File: src/rtl/cache_flush_ctrl.sv
// Cache maintenance sequencer: on a flush request, walks every status-array set in
// index order, writes back valid+dirty sets through the memory interface, and clears every set.
module cache_flush_ctrl #(
  parameter int s_index = 3,
  parameter int width   = 2
) (
  input  logic               clk,
  input  logic               rst,
  input  logic               flush_req,
  output logic               busy,
  output logic               flush_done,
  output logic [s_index:0]   wb_count,
  output logic [s_index-1:0] arr_rindex,
  input  logic [width-1:0]   arr_dataout,
  output logic               arr_load,
  output logic [s_index-1:0] arr_windex,
  output logic [width-1:0]   arr_datain,
  output logic               wb_req,
  output logic [s_index-1:0] wb_index,
  input  logic               wb_ack
);

  typedef enum logic [1:0] {
    IDLE,
    SCAN,
    WB,
    DONE
  } state_e;

  localparam logic [s_index-1:0] LastIdx = {s_index{1'b1}};

  state_e             state_q, state_d;
  logic [s_index-1:0] idx_q, idx_d;
  logic [s_index:0]   wb_count_q, wb_count_d;

  logic needWb;
  logic lastSet;

  // Only sets that are both valid and dirty hold data memory does not have.
  assign needWb  = arr_dataout[1] & arr_dataout[0];
  assign lastSet = (idx_q == LastIdx);

  always_ff @(posedge clk) begin
    if (rst) begin
      state_q    <= IDLE;
      idx_q      <= '0;
      wb_count_q <= '0;
    end else begin
      state_q    <= state_d;
      idx_q      <= idx_d;
      wb_count_q <= wb_count_d;
    end
  end

  always_comb begin
    state_d    = state_q;
    idx_d      = idx_q;
    wb_count_d = wb_count_q;
    unique case (state_q)
      IDLE: begin
        if (flush_req) begin
          idx_d      = '0;
          wb_count_d = '0;
          state_d    = SCAN;
        end
      end
      SCAN: begin
        if (needWb) begin
          state_d = WB;
        end else if (lastSet) begin
          state_d = DONE;
        end else begin
          idx_d = idx_q + 1'b1;
        end
      end
      WB: begin
        if (wb_ack) begin
          wb_count_d = wb_count_q + 1'b1;
          if (lastSet) begin
            state_d = DONE;
          end else begin
            idx_d   = idx_q + 1'b1;
            state_d = SCAN;
          end
        end
      end
      DONE: begin
        state_d = IDLE;
      end
      default: begin
        state_d = IDLE;
      end
    endcase
  end

  // A set is cleared in the cycle it is resolved: immediately if clean, on the ack if written back.
  always_comb begin
    busy       = 1'b0;
    flush_done = 1'b0;
    wb_req     = 1'b0;
    arr_load   = 1'b0;
    unique case (state_q)
      IDLE: begin
        busy = 1'b0;
      end
      SCAN: begin
        busy     = 1'b1;
        arr_load = ~needWb;
      end
      WB: begin
        busy     = 1'b1;
        wb_req   = 1'b1;
        arr_load = wb_ack;
      end
      DONE: begin
        busy       = 1'b1;
        flush_done = 1'b1;
      end
      default: begin
        busy = 1'b0;
      end
    endcase
  end

  assign arr_rindex = idx_q;
  assign arr_windex = idx_q;
  assign wb_index   = idx_q;
  assign arr_datain = '0;
  assign wb_count   = wb_count_q;

endmodule

File: config.mk
export PLATFORM = asap7
export DESIGN_NAME = cache_flush_ctrl
export DESIGN_NICKNAME = d
export VERILOG_FILES = /design/src/rtl/cache_flush_ctrl.sv
export SDC_FILE = /design/constraint.sdc
export NUM_CORES = 1
export LEC_CHECK = 0
export BUFFER_PORTS_ARGS = -buffer_cell BUFx4_ASAP7_75t_R
export CORE_UTILIZATION = 43
export CORNER = WC
export DETAILED_ROUTE_END_ITERATION = 10
export PLACE_DENSITY_LB_ADDON = 0.12
export SKIP_CTS_REPAIR_TIMING = 1
export SYNTH_ARGS = -nofsm -noshare
export SYNTH_HDL_FRONTEND = slang
export SYNTH_SLANG_ARGS = --single-unit
File: constraint.sdc
# times in ps, capacitances in fF
create_clock -name clk -period 358 [get_ports clk]
set_clock_uncertainty 20 [all_clocks]
set_input_delay 71.6 -clock clk [delete_from_list [all_inputs] [get_ports clk]]
set_output_delay 71.6 -clock clk [all_outputs]
set_load 0.5 [all_outputs]
# ---- After elaboration in Yosys (flattened, before gate mapping)
# Cells that the tools add are included.
# Widths: inputs -> output; s select.
dict set report word_totals {
  inputBits 6
  regBits 9
  elab_cells 40
}
dict set report op_classes {
  eq_ne 8
  add_sub_neg 2
  reduce_logical 7
  bitwise_logic 2
  n_mux 18
}
# op count
set op_table {}
lappend op_table {{$mux 3} 4}
lappend op_table {{$mux 2} 5}
lappend op_table {{$pmux 3 s3} 1}
lappend op_table {{$mux 4} 2}
lappend op_table {{$pmux 2 s4} 1}
lappend op_table {{$pmux 4 s2} 1}
lappend op_table {{$ne 2x2->1 const B} 3}
lappend op_table {{$reduce_and 3->1} 2}
lappend op_table {{$add 4x1->4 const B} 1}
lappend op_table {{$eq 2x2->1 const B} 2}
lappend op_table {{$pmux 1 s2} 2}
lappend op_table {{$reduce_and 4->1} 1}
lappend op_table {{$add 3x1->3 const B} 1}
lappend op_table {{$eq 3x3->1 const B} 1}
lappend op_table {{$ne 3x3->1 const B} 1}
lappend op_table {{$reduce_bool 3->1} 1}
lappend op_table {{$reduce_or 3->1} 1}
lappend op_table {{$eq 2x1->1 const B} 1}
lappend op_table {{$logic_not 2->1} 1}
lappend op_table {{$mux 1} 2}
lappend op_table {{$reduce_bool 2->1} 1}
lappend op_table {{$and 1x1->1} 1}
lappend op_table {{$not 1->1} 1}

# ---- Logic depth before layout (Yosys ltp)
# Gate-level depths: netlist (run 1).
dict set report depth {
  ltp_word 4
  mapped_depth 7
  mapped_depth_nobuf 5
}

# ---- Least setup slack after synthesis (run 1)
# Ideal clock, no wire load.
dict set report synth_path {
  kind {flip-flop to flip-flop}
  from {reg state_q[1]}
  to {reg idx_q[1] (netlist: arr_rindex[1])}
  period_less_slack_ps 346.4
  slack_ps 11.6
  stages_incl_launch_ff 7
  arrival_ps 299.5
  cell_sequence {DFFHQNx1 -> BUFx12f -> OR3x1 -> OA21x2 -> OAI21x1 -> OA211x2 -> BUFx6f}
}
dict set report synth_between {
  elab_chain_len 3
  elab_cells_between_ends 9
}
# item line
set synth_lines {}
lappend synth_lines {{start, declared} 32} ;# state_e state_q, state_d;
lappend synth_lines {{start signal, assigned} 49} ;# state_q <= state_d;
lappend synth_lines {{$eq 2x1->1 (tied with other cells)} 59} ;# unique case (state_q)
lappend synth_lines {{$ne 2x2->1 (no source line) or $reduce_bool 3->1 (tied branches)} -}
lappend synth_lines {{$reduce_and 4->1 (no source line)} -}
lappend synth_lines {{end signal, assigned} 50} ;# idx_q <= idx_d;
lappend synth_lines {{end, declared} 33} ;# logic [s_index-1:0] idx_q, idx_d;
# Several ways; a longest one is shown, not always the timed one.
# A chain may end at the register's enable or synchronous reset.

# ---- Worst setup path in the final report (run 1)
dict set report layout_path {
  from {reg state_q[1]}
  to {out arr_load}
}
dict set report layout_between {
  elab_chain_len 2
  elab_cells_between_ends 3
}
# item line
set layout_lines {}
lappend layout_lines {{$eq 2x2->1 or $eq 2x1->1 (tied branches)} 102} ;# unique case (state_q)
lappend layout_lines {{$pmux 1 s2 *} 102}
lappend layout_lines {{end, declared} 15} ;# output logic arr_load,
# Mark *: on every way between the ends. The rest lies on a longest branch, timed or not.

==> results by group, run 1 <==
Outcome
  – Status: finished, violations left
  – Failing checks: negative setup slack

Synth
  – Avg Synthesized Cell Area: between 0.1 and 0.15 um^2
  – Sequential area share after synthesis: around 29%
  – Post-synthesis instance total: 79
  – Ys async rst share: 0%
  – Count of cell types in the netlist: 25
  – Mapped Area: 9.025 um^2
  – Yosys warnings: 1
  – Most used flip-flop cell after synthesis: DFFHQNx1
  – FF+latch count, synth: 9

Job
  – # Max-Cap Violations: 0

Critical path
  – Worst EP required: around 270 ps
  – CP arrival: 292 ps
  – CP startpoint kind: register
  – Critical-path maximum fanout: 6
  – Crit Path Class: register to output port
  – Worst path max stage delay: 123 ps
  – Slowest cell on the critical path: DFFHQNx2
  – Crit path capture type: output port
  – CP Cell Sequence: AND2x4, AO22x2, BUFx6f

STA
  – Worst slew pin tran: a little over 70 ps
  – Fin Setup TNS: -60.09 ps
  – Fin crit share: 107.3%
  – Fmax: between 2000 and 3000 MHz
  – Final critical-path required period: between 300 and 400 ps
  – Final hold vios: 0
  – RSZ-0062 raised after global routing: yes
  – Final setup vio count: 3
  – Relative slew margins: between 70% and 80%
  – Fin. max-slew vios: 0
  – Final WS setup: -25.99 ps

Global routing
  – M4 Use GR: 3.762%
  – First-pass GRT wire length: 259 um
  – Total grt overflow: 0
  – Gr usage total: under 10%
  – Largest net degree at the start of global routing: 9
  – M3 Use GR: between 8 and 9%
  – M2 layer usage reported by global route: 9.452%
  – Most used routing layer: M2
  – Number of global-route vias before repair: 630

Detailed routing
  – DRT iter0 DRCs: 7
  – Drt pass-1 iters: 2
  – Final WL: around 160 um
  – Vias per inst: roughly 5
  – Wire length per cell: approximately 1.2 um
  – Via count: 664
  – Post-route ant nets: 0
  – DRC: 0

Floorplanning
  – Die span in y: about 6.6 um
  – Cell Rows: 16
  – Die width: between 6 and 7 um
  – I/O pin total: 25
  – Starting Density: about 46%
  – Total die area: 43.31 um^2
  – Core area: around 20 um^2

Cells and area
  – Most frequent cells in the layout: BUFx4 (20), INVx1 (11), NOR2x1 (8), DFFHQNx1 (8), BUFx2 (8)
  – Share of layout cells above drive strength 1: 51.52%
  – Final nets: 106
  – Area growth from synthesis to layout: 31.99%
  – Number of diodes: 0
  – Final Core Density: 60.79%
  – Filler cells: 110
  – Commonest non-fill, non-tap cell in the layout: BUFx4

Clock network
  – H-tree lvl count: 1
  – Clk sinks: 9
  – CTS root buf: BUFx2
  – TritonCTS clock tree: built
  – Clock latency on the worst-skew pair: approximately 57 ps
  – Clock Path Buffers: 2
  – CTS buffer count: 3
  – Clock transition at the registers of the reported paths: between 20 and 30 ps

Power and ir drop
  – Maximum vdd drop: between 1500 and 2000 uV
  – Static Leak: about 190 nW
  – Power Density: 4854 mW/mm^2

Place
  – Port Buf Inserts: 22
  – Final HPWL DP: roughly 130 um
  – GPL Wtd Cong: about 0.49

Min path
  – Worst Hold Class: input port to register
==> power breakdown <==
group / internal [mW] / switching, mW
sequential: 0.0246 / 0.000656
combinational: 0.00911 / 0.00622
clock: 0.00878 / 0.00823
==> path summary, 6_finish.rpt <==
kind	endpoint	slack [ps]	cells after the start	startpoint
max	arr_load	-26	3	state_q[1]
min	wb_count[3]	22	2	rst
max reg2reg	wb_count[1]	7	6	state_q[1]
min reg2reg	wb_count[3]	78	2	wb_count[3]
==> cell type report <==
| type | count | area, um^2 | share of cell area (%) |
|---|---|---|---|
| tap | 32 | 0.9331 | 7.834 |
| tie | 2 | 0.08748 | 0.7344 |
| timing repair buffer | 28 | 2.887 | 24.23 |
| multi-input combinational | 43 | 4.403 | 36.96 |
| clock buffer | 4 | 0.2916 | 2.448 |
| inverter | 13 | 0.6707 | 5.630 |
| sequential | 9 | 2.639 | 22.15 |
==> Yosys cell counts, drive strengths merged (2+ instances only) <==
| cell | n | share of area [%] |
|---|---|---|
| DFFHQN | 9 | 29 |
| AO21 | 7 | 6.8 |
| NOR2 | 8 | 7.8 |
| NAND2 | 3 | 2.9 |
| BUF | 13 | 15 |
| OR3 | 2 | 1.9 |
| OA21 | 5 | 5.7 |
| OA211 | 3 | 3.9 |
| INV | 13 | 7.4 |
| AND2 | 5 | 5.5 |
| OAI21 | 2 | 2.6 |
==> stage by stage <==
step	instance area [um^2]	setup WS, ps	total power, mW	hold WS, ps	std cells
floorplan	9.069	11.62	0.03751	74.59	80
global placement	11.18	11.28	0.04083	77.56	124
detailed placement	11.18	7.424	0.04083	78.68	124
CTS	11.47	-46.50	0.05722	22.82	128
global route	11.91	-33.97	0.05958	21.84	131
finish	11.91	-25.99	0.05782	22.28	131
==> cell families (layout without fill, tap and decap cells) <==
group,Yosys count,count (layout),synth area share (%)
other cells,1,2,0.4847
compound gates,20,20,23.59
xor+xnor,1,1,1.777
buf+inv,26,45,22.46
flops,9,9,29.08
simple gates,22,22,22.62
==> sequential cells by signal, indices dropped and copies added (netlist names) <==
| name | cells |
|---|---|
| arr_rindex | 3 |
| state_q | 2 |
| wb_count | 4 |
==> worst max-delay path, delay by kind of cell (launching register included) <==
family,cells,cell delay (ps)
DFF,1,123
and+or+nand+nor,1,46
AOI/OAI and AO/OA,1,41
buffers and inverters,1,25
==> metal layers <==
metal	wire [um]	up-vias
M5	7	0
M4	18	12
M6	0	0
M7	0	-
M3	67	37
M2	62	334
M1	-	281
(Power assumes the default switching activity.)
==> run 2, diff against run 1 <==
- CELL_PAD_IN_SITES_DETAIL_PLACEMENT: default -> 1
- CELL_PAD_IN_SITES_GLOBAL_PLACEMENT: default -> 1
- CORE_UTILIZATION: 43 -> 33
==> run 2 against run 1 <==
- power grew 3.1%
- the flow still finishes with violations (negative setup slack)
- via count grew 12%
- non-clock buffer count grew 7
- utilization shrank 13 points
- critical path depth grew 2
- critical endpoint unchanged
==> results by group, run 2 (same netlist as run 1, synthesis figures left out) <==
Floorplanning
  – I/O pin total: 25 (unchanged)
  – Die span in y: 7.229 um (was 6.581 um)
  – Cell Rows: 19 (was 16)
  – Die width: 7.229 um (was 6.581 um)
  – Starting Density: 33.94% (was 46.06%)
  – Core area: 26.59 um^2 (was 19.60 um^2)
  – Total die area: 52.26 um^2 (was 43.31 um^2)

STA
  – RSZ-0062 raised after global routing: yes (unchanged)
  – Worst slew pin tran: 98.52 ps (was 71.18 ps)
  – Hold slack: 23.19 ps (was 22.28 ps)
  – Final critical-path required period: 392.9 ps (was 384.0 ps)
  – Final setup vio count: 8 (was 3)
  – Relative slew margins: 69.21% (was 77.76%)
  – Final hold vios: 0 (unchanged)
  – Fin. max-slew vios: 0 (unchanged)
  – Final WS setup: -34.93 ps (was -25.99 ps)
  – Fmax: 2545 MHz (was 2604 MHz)
  – Fin crit share: 109.8% (was 107.3%)
  – Fin Setup TNS: -102.7 ps (was -60.09 ps)

Critical path
  – Crit path capture type: output port (unchanged)
  – Worst reg2reg setup slack: -10 ps (was 7 ps)
  – Worst EP required: 266 ps (about the same)
  – Worst Setup SP: state_q[1] (unchanged)
  – Critical-path maximum fanout: 3 (was 6)
  – CP startpoint kind: register (unchanged)
  – CP arrival: 301 ps (was 292 ps)
  – Crit Path Class: register to output port (unchanged)
  – FF-to-FF Start: state_q[0] (was state_q[1])

Cells and area
  – Final nets: 113 (was 106)
  – Final Core Density: 47.86% (was 60.79%)
  – Share of layout cells above drive strength 1: 55.66% (was 51.52%)
  – Area growth from synthesis to layout: 41.03% (was 31.99%)
  – Max reg flops: 4 (unchanged)
  – Commonest non-fill, non-tap cell in the layout: BUFx4 (unchanged)
  – Number of diodes: 0 (unchanged)
  – Most frequent cells in the layout: BUFx4 (19), INVx1 (11), BUFx2 (11) (was BUFx4 (20), INVx1 (11), NOR2x1 (8), DFFHQNx1 (8), BUFx2 (8))

Power and ir drop
  – Maximum vdd drop: 1524 uV (was 1683 uV)
  – Power Density: 4683 mW/mm^2 (was 4854 mW/mm^2)
  – Pwr Total: 0.05961 mW (was 0.05782 mW)
  – Static Leak: 208.4 nW (was 192.8 nW)

Global routing
  – Number of global-route vias before repair: 708 (was 630)
  – Largest net degree at the start of global routing: 7 (was 9)
  – Gr usage total: 4.740% (was 4.780%)
  – First-pass GRT wire length: 311 um (was 259 um)
  – Total grt overflow: 0 (unchanged)

Min path
  – Min-delay src: rst (unchanged)
  – Worst Hold Class: input port to register (unchanged)

Place
  – Port Buf Inserts: 22 (unchanged)
  – GPL Wtd Cong: 0.4722 (was 0.4921)
  – Final HPWL DP: 154.6 um (was 128.8 um)

Detailed routing
  – M4 wire length: 16 um (was 18 um)
  – DR WL M3: 88 um (was 67 um)
  – Final WL: 200 um (was 156 um)
  – Vias per inst: 5.153 (was 5.069)
  – DRT iter0 DRCs: 0 (was 7)
  – DRC: 0 (unchanged)
  – Wire length per cell: 1.389 um (was 1.191 um)
  – Post-route ant nets: 0 (unchanged)
  – Via count: 742 (was 664)
  – Routed M2 length: 85 um (was 62 um)
  – Drt pass-1 iters: 1 (was 2)

Job
  – # Max-Cap Violations: 0 (unchanged)

Clock network
  – Clk sinks: 9 (unchanged)
  – H-tree lvl count: 1 (unchanged)
  – TritonCTS clock tree: built (unchanged)
  – Clock transition at the registers of the reported paths: 29 ps (about the same)
  – Clock latency on the worst-skew pair: 57 ps (about the same)
  – Clock Path Buffers: 2 (unchanged)
  – CTS buffer count: 3 (unchanged)
  – CTS root buf: BUFx2 (unchanged)

Outcome
  – Status: finished, violations left (unchanged)
  – Failing checks: negative setup slack (unchanged)
-- run 2: cell types whose count changed in the layout (fill, tap and decap cells not counted) --
cell,before,now
NAND2x1,3,2
BUFx2,8,11
NAND2x2,0,1
AND2x2,3,4
BUFx4f,1,0
DFFHQNx2,1,0
BUFx3,0,4
BUFx6f,3,5
DFFHQNx1,8,9
BUFx4,20,19
AND3x2,0,1
AND3x1,1,0
AND2x4,2,1
-- run 2: path summary, 6_finish.rpt --
path,endpoint,cells past startpoint
worst min-delay path,wb_count[3],2
worst min register to register,wb_count[0],1
worst max-delay path,arr_load,5
worst max register to register,arr_rindex[1],6
-- run 2: metrics by stage --
step | cells | worst slack [ps] | instance area [um^2]
after floorplan | 80 | 11.62 | 9.069
after global placement | 132 | 10.92 | 11.45
after detailed placement | 132 | 9.068 | 11.45
after CTS | 136 | -55.23 | 11.74
after global routing | 144 | -44.10 | 12.73
final | 144 | -34.93 | 12.73
-- run 2: power by group --
group | switching (mW) | leakage (nW) | total (mW) | internal (mW)
Clock | 0.00822 | 3.77 | 0.0170 | 0.00878
Combinational | 0.00668 | 181 | 0.0170 | 0.0102
Sequential | 0.000958 | 23.4 | 0.0256 | 0.0246
Total | 0.0159 | 208 | 0.0596 | 0.0435
-- run 2: final cells by class --
class | count | area, um^2
tie cells | 2 | 0.08748
clock buffers | 4 | 0.2916
well taps | 38 | 1.108
flip-flops and latches | 9 | 2.624
inverters | 13 | 0.6707
repair buffers | 35 | 3.528
fillers | 198 | 13.87
multi-input cells | 43 | 4.418
-- run 2: worst max-delay path: stages (launching register included) --
cell and delay (ps):
DFFHQNx1 92, BUFx3 43, INVx5 12, AND2x4 29, AO22x2 42, BUFx6f 25
-- run 2: metal layers --
metal  global-route usage, %  part of all wire [%]
M7                         0                     0
M2                     10.88                    43
M5                     3.073                   5.0
M6                         0                     0
M4                     2.193                   8.0
M3                     7.573                    44
==> run 3, diff against run 2 <==
- BUFFER_PORTS_ARGS: -buffer_cell BUFx4_ASAP7_75t_R -> default
- CELL_PAD_IN_SITES_DETAIL_PLACEMENT: 1 -> 0
- CORE_UTILIZATION: 33 -> 40
- DONT_BUFFER_PORTS: default -> 1
==> run 3 against run 2 <==
- the flow still finishes with violations (negative setup slack)
- sequential share of layout area grew 6.0 points
- routed wire length shrank 24%
- worst setup slack gained 28 ps
- clock power is essentially flat
- sequential power is essentially flat
- non-clock buffer count shrank 25
- die area shrank 13%
- final cell count shrank 20%
- combinational power shrank 35%
- count of clock-buffer cells in the layout is the same
- critical path type unchanged
- critical endpoint unchanged
- largest cell class unchanged
- largest power group unchanged
==> results by group, run 3 (same netlist as run 1, synthesis figures left out) <==
Outcome
  – Status: finished, violations left (unchanged)
  – Failing checks: negative setup slack (unchanged)

Floorplanning
  – I/O pin total: 25 (unchanged)
  – Starting Density: 41.85% (was 33.94%)
  – Die width: 6.750 um (was 7.229 um)
  – Die span in y: 6.750 um (was 7.229 um)
  – Total die area: 45.56 um^2 (was 52.26 um^2)
  – Core area: 21.56 um^2 (was 26.59 um^2)
  – Cell Rows: 17 (was 19)

Detailed routing
  – DRT iter0 DRCs: 1 (was 0)
  – Vias per inst: 5.226 (was 5.153)
  – Via count: 601 (was 742)
  – Routed M2 length: 59 um (was 85 um)
  – DRC: 0 (unchanged)
  – Drt pass-1 iters: 2 (was 1)
  – Wire length per cell: 1.322 um (was 1.389 um)
  – M4 wire length: 20 um (was 16 um)
  – Final WL: 152 um (was 200 um)
  – DR WL M3: 64 um (was 88 um)
  – Post-route ant nets: 0 (unchanged)

Power and ir drop
  – Maximum vdd drop: 1800 uV (was 1524 uV)
  – Static Leak: 121.0 nW (was 208.4 nW)
  – Power Density: 5371 mW/mm^2 (was 4683 mW/mm^2)

Cells and area
  – Final nets: 88 (was 113)
  – Area growth from synthesis to layout: 9.855% (was 41.03%)
  – Filler cells: 121 (was 198)
  – Share of layout cells above drive strength 1: 40.74% (was 55.66%)
  – Max reg flops: 4 (unchanged)
  – Multi-input combinational cell area: 4.403 um^2 (was 4.418 um^2)
  – Fin cells: 115 (was 144)
  – Number of diodes: 0 (unchanged)
  – Most frequent cells in the layout: INVx1 (11), BUFx2 (11), NOR2x1 (8), DFFHQNx1 (8), AO21x1 (7) (was BUFx4 (19), INVx1 (11), BUFx2 (11))
  – FF/Latch Area: 2.639 um^2 (was 2.624 um^2)
  – Final Core Density: 45.98% (was 47.86%)

Global routing
  – Gr usage total: 4.244% (was 4.740%)
  – Total grt overflow: 0 (unchanged)
  – Number of global-route vias before repair: 541 (was 708)
  – Largest net degree at the start of global routing: 7 (unchanged)
  – First-pass GRT wire length: 228 um (was 311 um)

Critical path
  – FF-to-FF End: wb_count[2] (was arr_rindex[1])
  – Worst reg2reg setup slack: 12 ps (was -10 ps)
  – Register-to-Register Path Depth: 6 (unchanged)
  – Slowest cell on the critical path: DFFHQNx2 (was DFFHQNx1)
  – Worst EP required: 266 ps (about the same)
  – Critical-path maximum fanout: 3 (unchanged)
  – Crit Path Class: register to output port (unchanged)
  – Worst setup endpoint: arr_load (unchanged)
  – CP startpoint kind: register (unchanged)
  – CP Cell Sequence: BUFx2, AND2x4, AO22x2 (was BUFx3, INVx5, AND2x4, AO22x2, BUFx6f)
  – Worst Setup SP: state_q[1] (unchanged)
  – Crit path capture type: output port (unchanged)
  – FF-to-FF Start: state_q[1] (was state_q[0])
  – Worst path max stage delay: 102 ps (was 92 ps)
  – CP arrival: 273 ps (was 301 ps)

Min path
  – Min-delay src: rst (unchanged)
  – Hold path depth: 2 (unchanged)
  – Worst Hold Class: input port to register (unchanged)

Place
  – Place WS: 4.530 ps (was 9.068 ps)
  – Final HPWL DP: 120.9 um (was 154.6 um)
  – Port Buf Inserts: 0 (was 22)
  – GPL Wtd Cong: 0.4723 (was 0.4722)
  – Placed Instances: 106 (was 132)

STA
  – RSZ-0062 raised after global routing: yes (unchanged)
  – Worst slew pin tran: 63.40 ps (was 98.52 ps)
  – Fin. max-slew vios: 0 (unchanged)
  – Final critical-path required period: 364.8 ps (was 392.9 ps)
  – Fmax: 2741 MHz (was 2545 MHz)
  – Final setup vio count: 1 (was 8)
  – Final hold vios: 0 (unchanged)
  – Fin crit share: 101.9% (was 109.8%)
  – Relative slew margins: 80.19% (was 69.21%)
  – Final WS setup: -6.793 ps (was -34.93 ps)

Clock network
  – CTS root buf: BUFx2 (unchanged)
  – H-tree lvl count: 1 (unchanged)
  – CTS buffer count: 3 (unchanged)
  – Clock Path Buffers: 2 (unchanged)
  – Clk sinks: 9 (unchanged)
  – TritonCTS clock tree: built (unchanged)
  – Clock latency on the worst-skew pair: 56 ps (was 57 ps)
  – Clock transition at the registers of the reported paths: 28 ps (was 29 ps)

Job
  – # Max-Cap Violations: 0 (unchanged)
## run 3: final cells by class
class | count | area share [%]
clock buffers | 4 | 2.941
inverters | 13 | 6.765
multi-input cells | 43 | 44.41
flip-flops and latches | 9 | 26.62
well taps | 34 | 10.00
tie cells | 2 | 0.8824
repair buffers | 10 | 8.382
## run 3: routing by layer
layer | GRT usage (%) | vias to the layer above | share of wire (%)
M1 | - | 245 | -
M3 | 7.473 | 33 | 42
M5 | 2.463 | 0 | 4.6
M2 | 8.651 | 308 | 39
M4 | 2.502 | 15 | 13
M7 | 0 | - | 0
M6 | 0 | 0 | 0
## run 3: worst max-delay path: cells and delay by family (launching register included)
family / cells / cell delay (ps)
flops: 1 / 102
buf+inv: 1 / 44
compound gates: 1 / 39
simple gates: 1 / 32
## run 3: where the power goes
group	internal, mW	leakage [nW]	switching [mW]	total, mW
clock network	0.00878	3.77	0.00798	0.0168
logic	0.00573	93.4	0.00532	0.0111
registers	0.0246	23.9	0.000684	0.0253
## run 3: stage by stage
| step | hold WS (ps) | power, mW | cell area (um^2) | TNS (ps) |
|---|---|---|---|---|
| 6_report | 12.53 | 0.05325 | 9.914 | -6.793 |
| 5_1_grt | 14.25 | 0.05516 | 9.914 | -13.15 |
| 4_1_cts | -20.12 | 0.05172 | 9.360 | -40.02 |
| 3_3_place_gp | 44.19 | 0.03571 | 9.069 | 0 |
| 2_1_floorplan | 74.59 | 0.03751 | 9.069 | 0 |
| 3_5_place_dp | 44.85 | 0.03568 | 9.069 | 0 |
## run 3: worst min-delay path by stage
stage             endpoint  slack [ps]
6_report        state_q[1]          13
5_1_grt         state_q[1]          14
2_1_floorplan  wb_count[0]          75
3_3_place_gp   wb_count[3]          44
3_5_place_dp   wb_count[3]          45
4_1_cts        wb_count[3]         -20
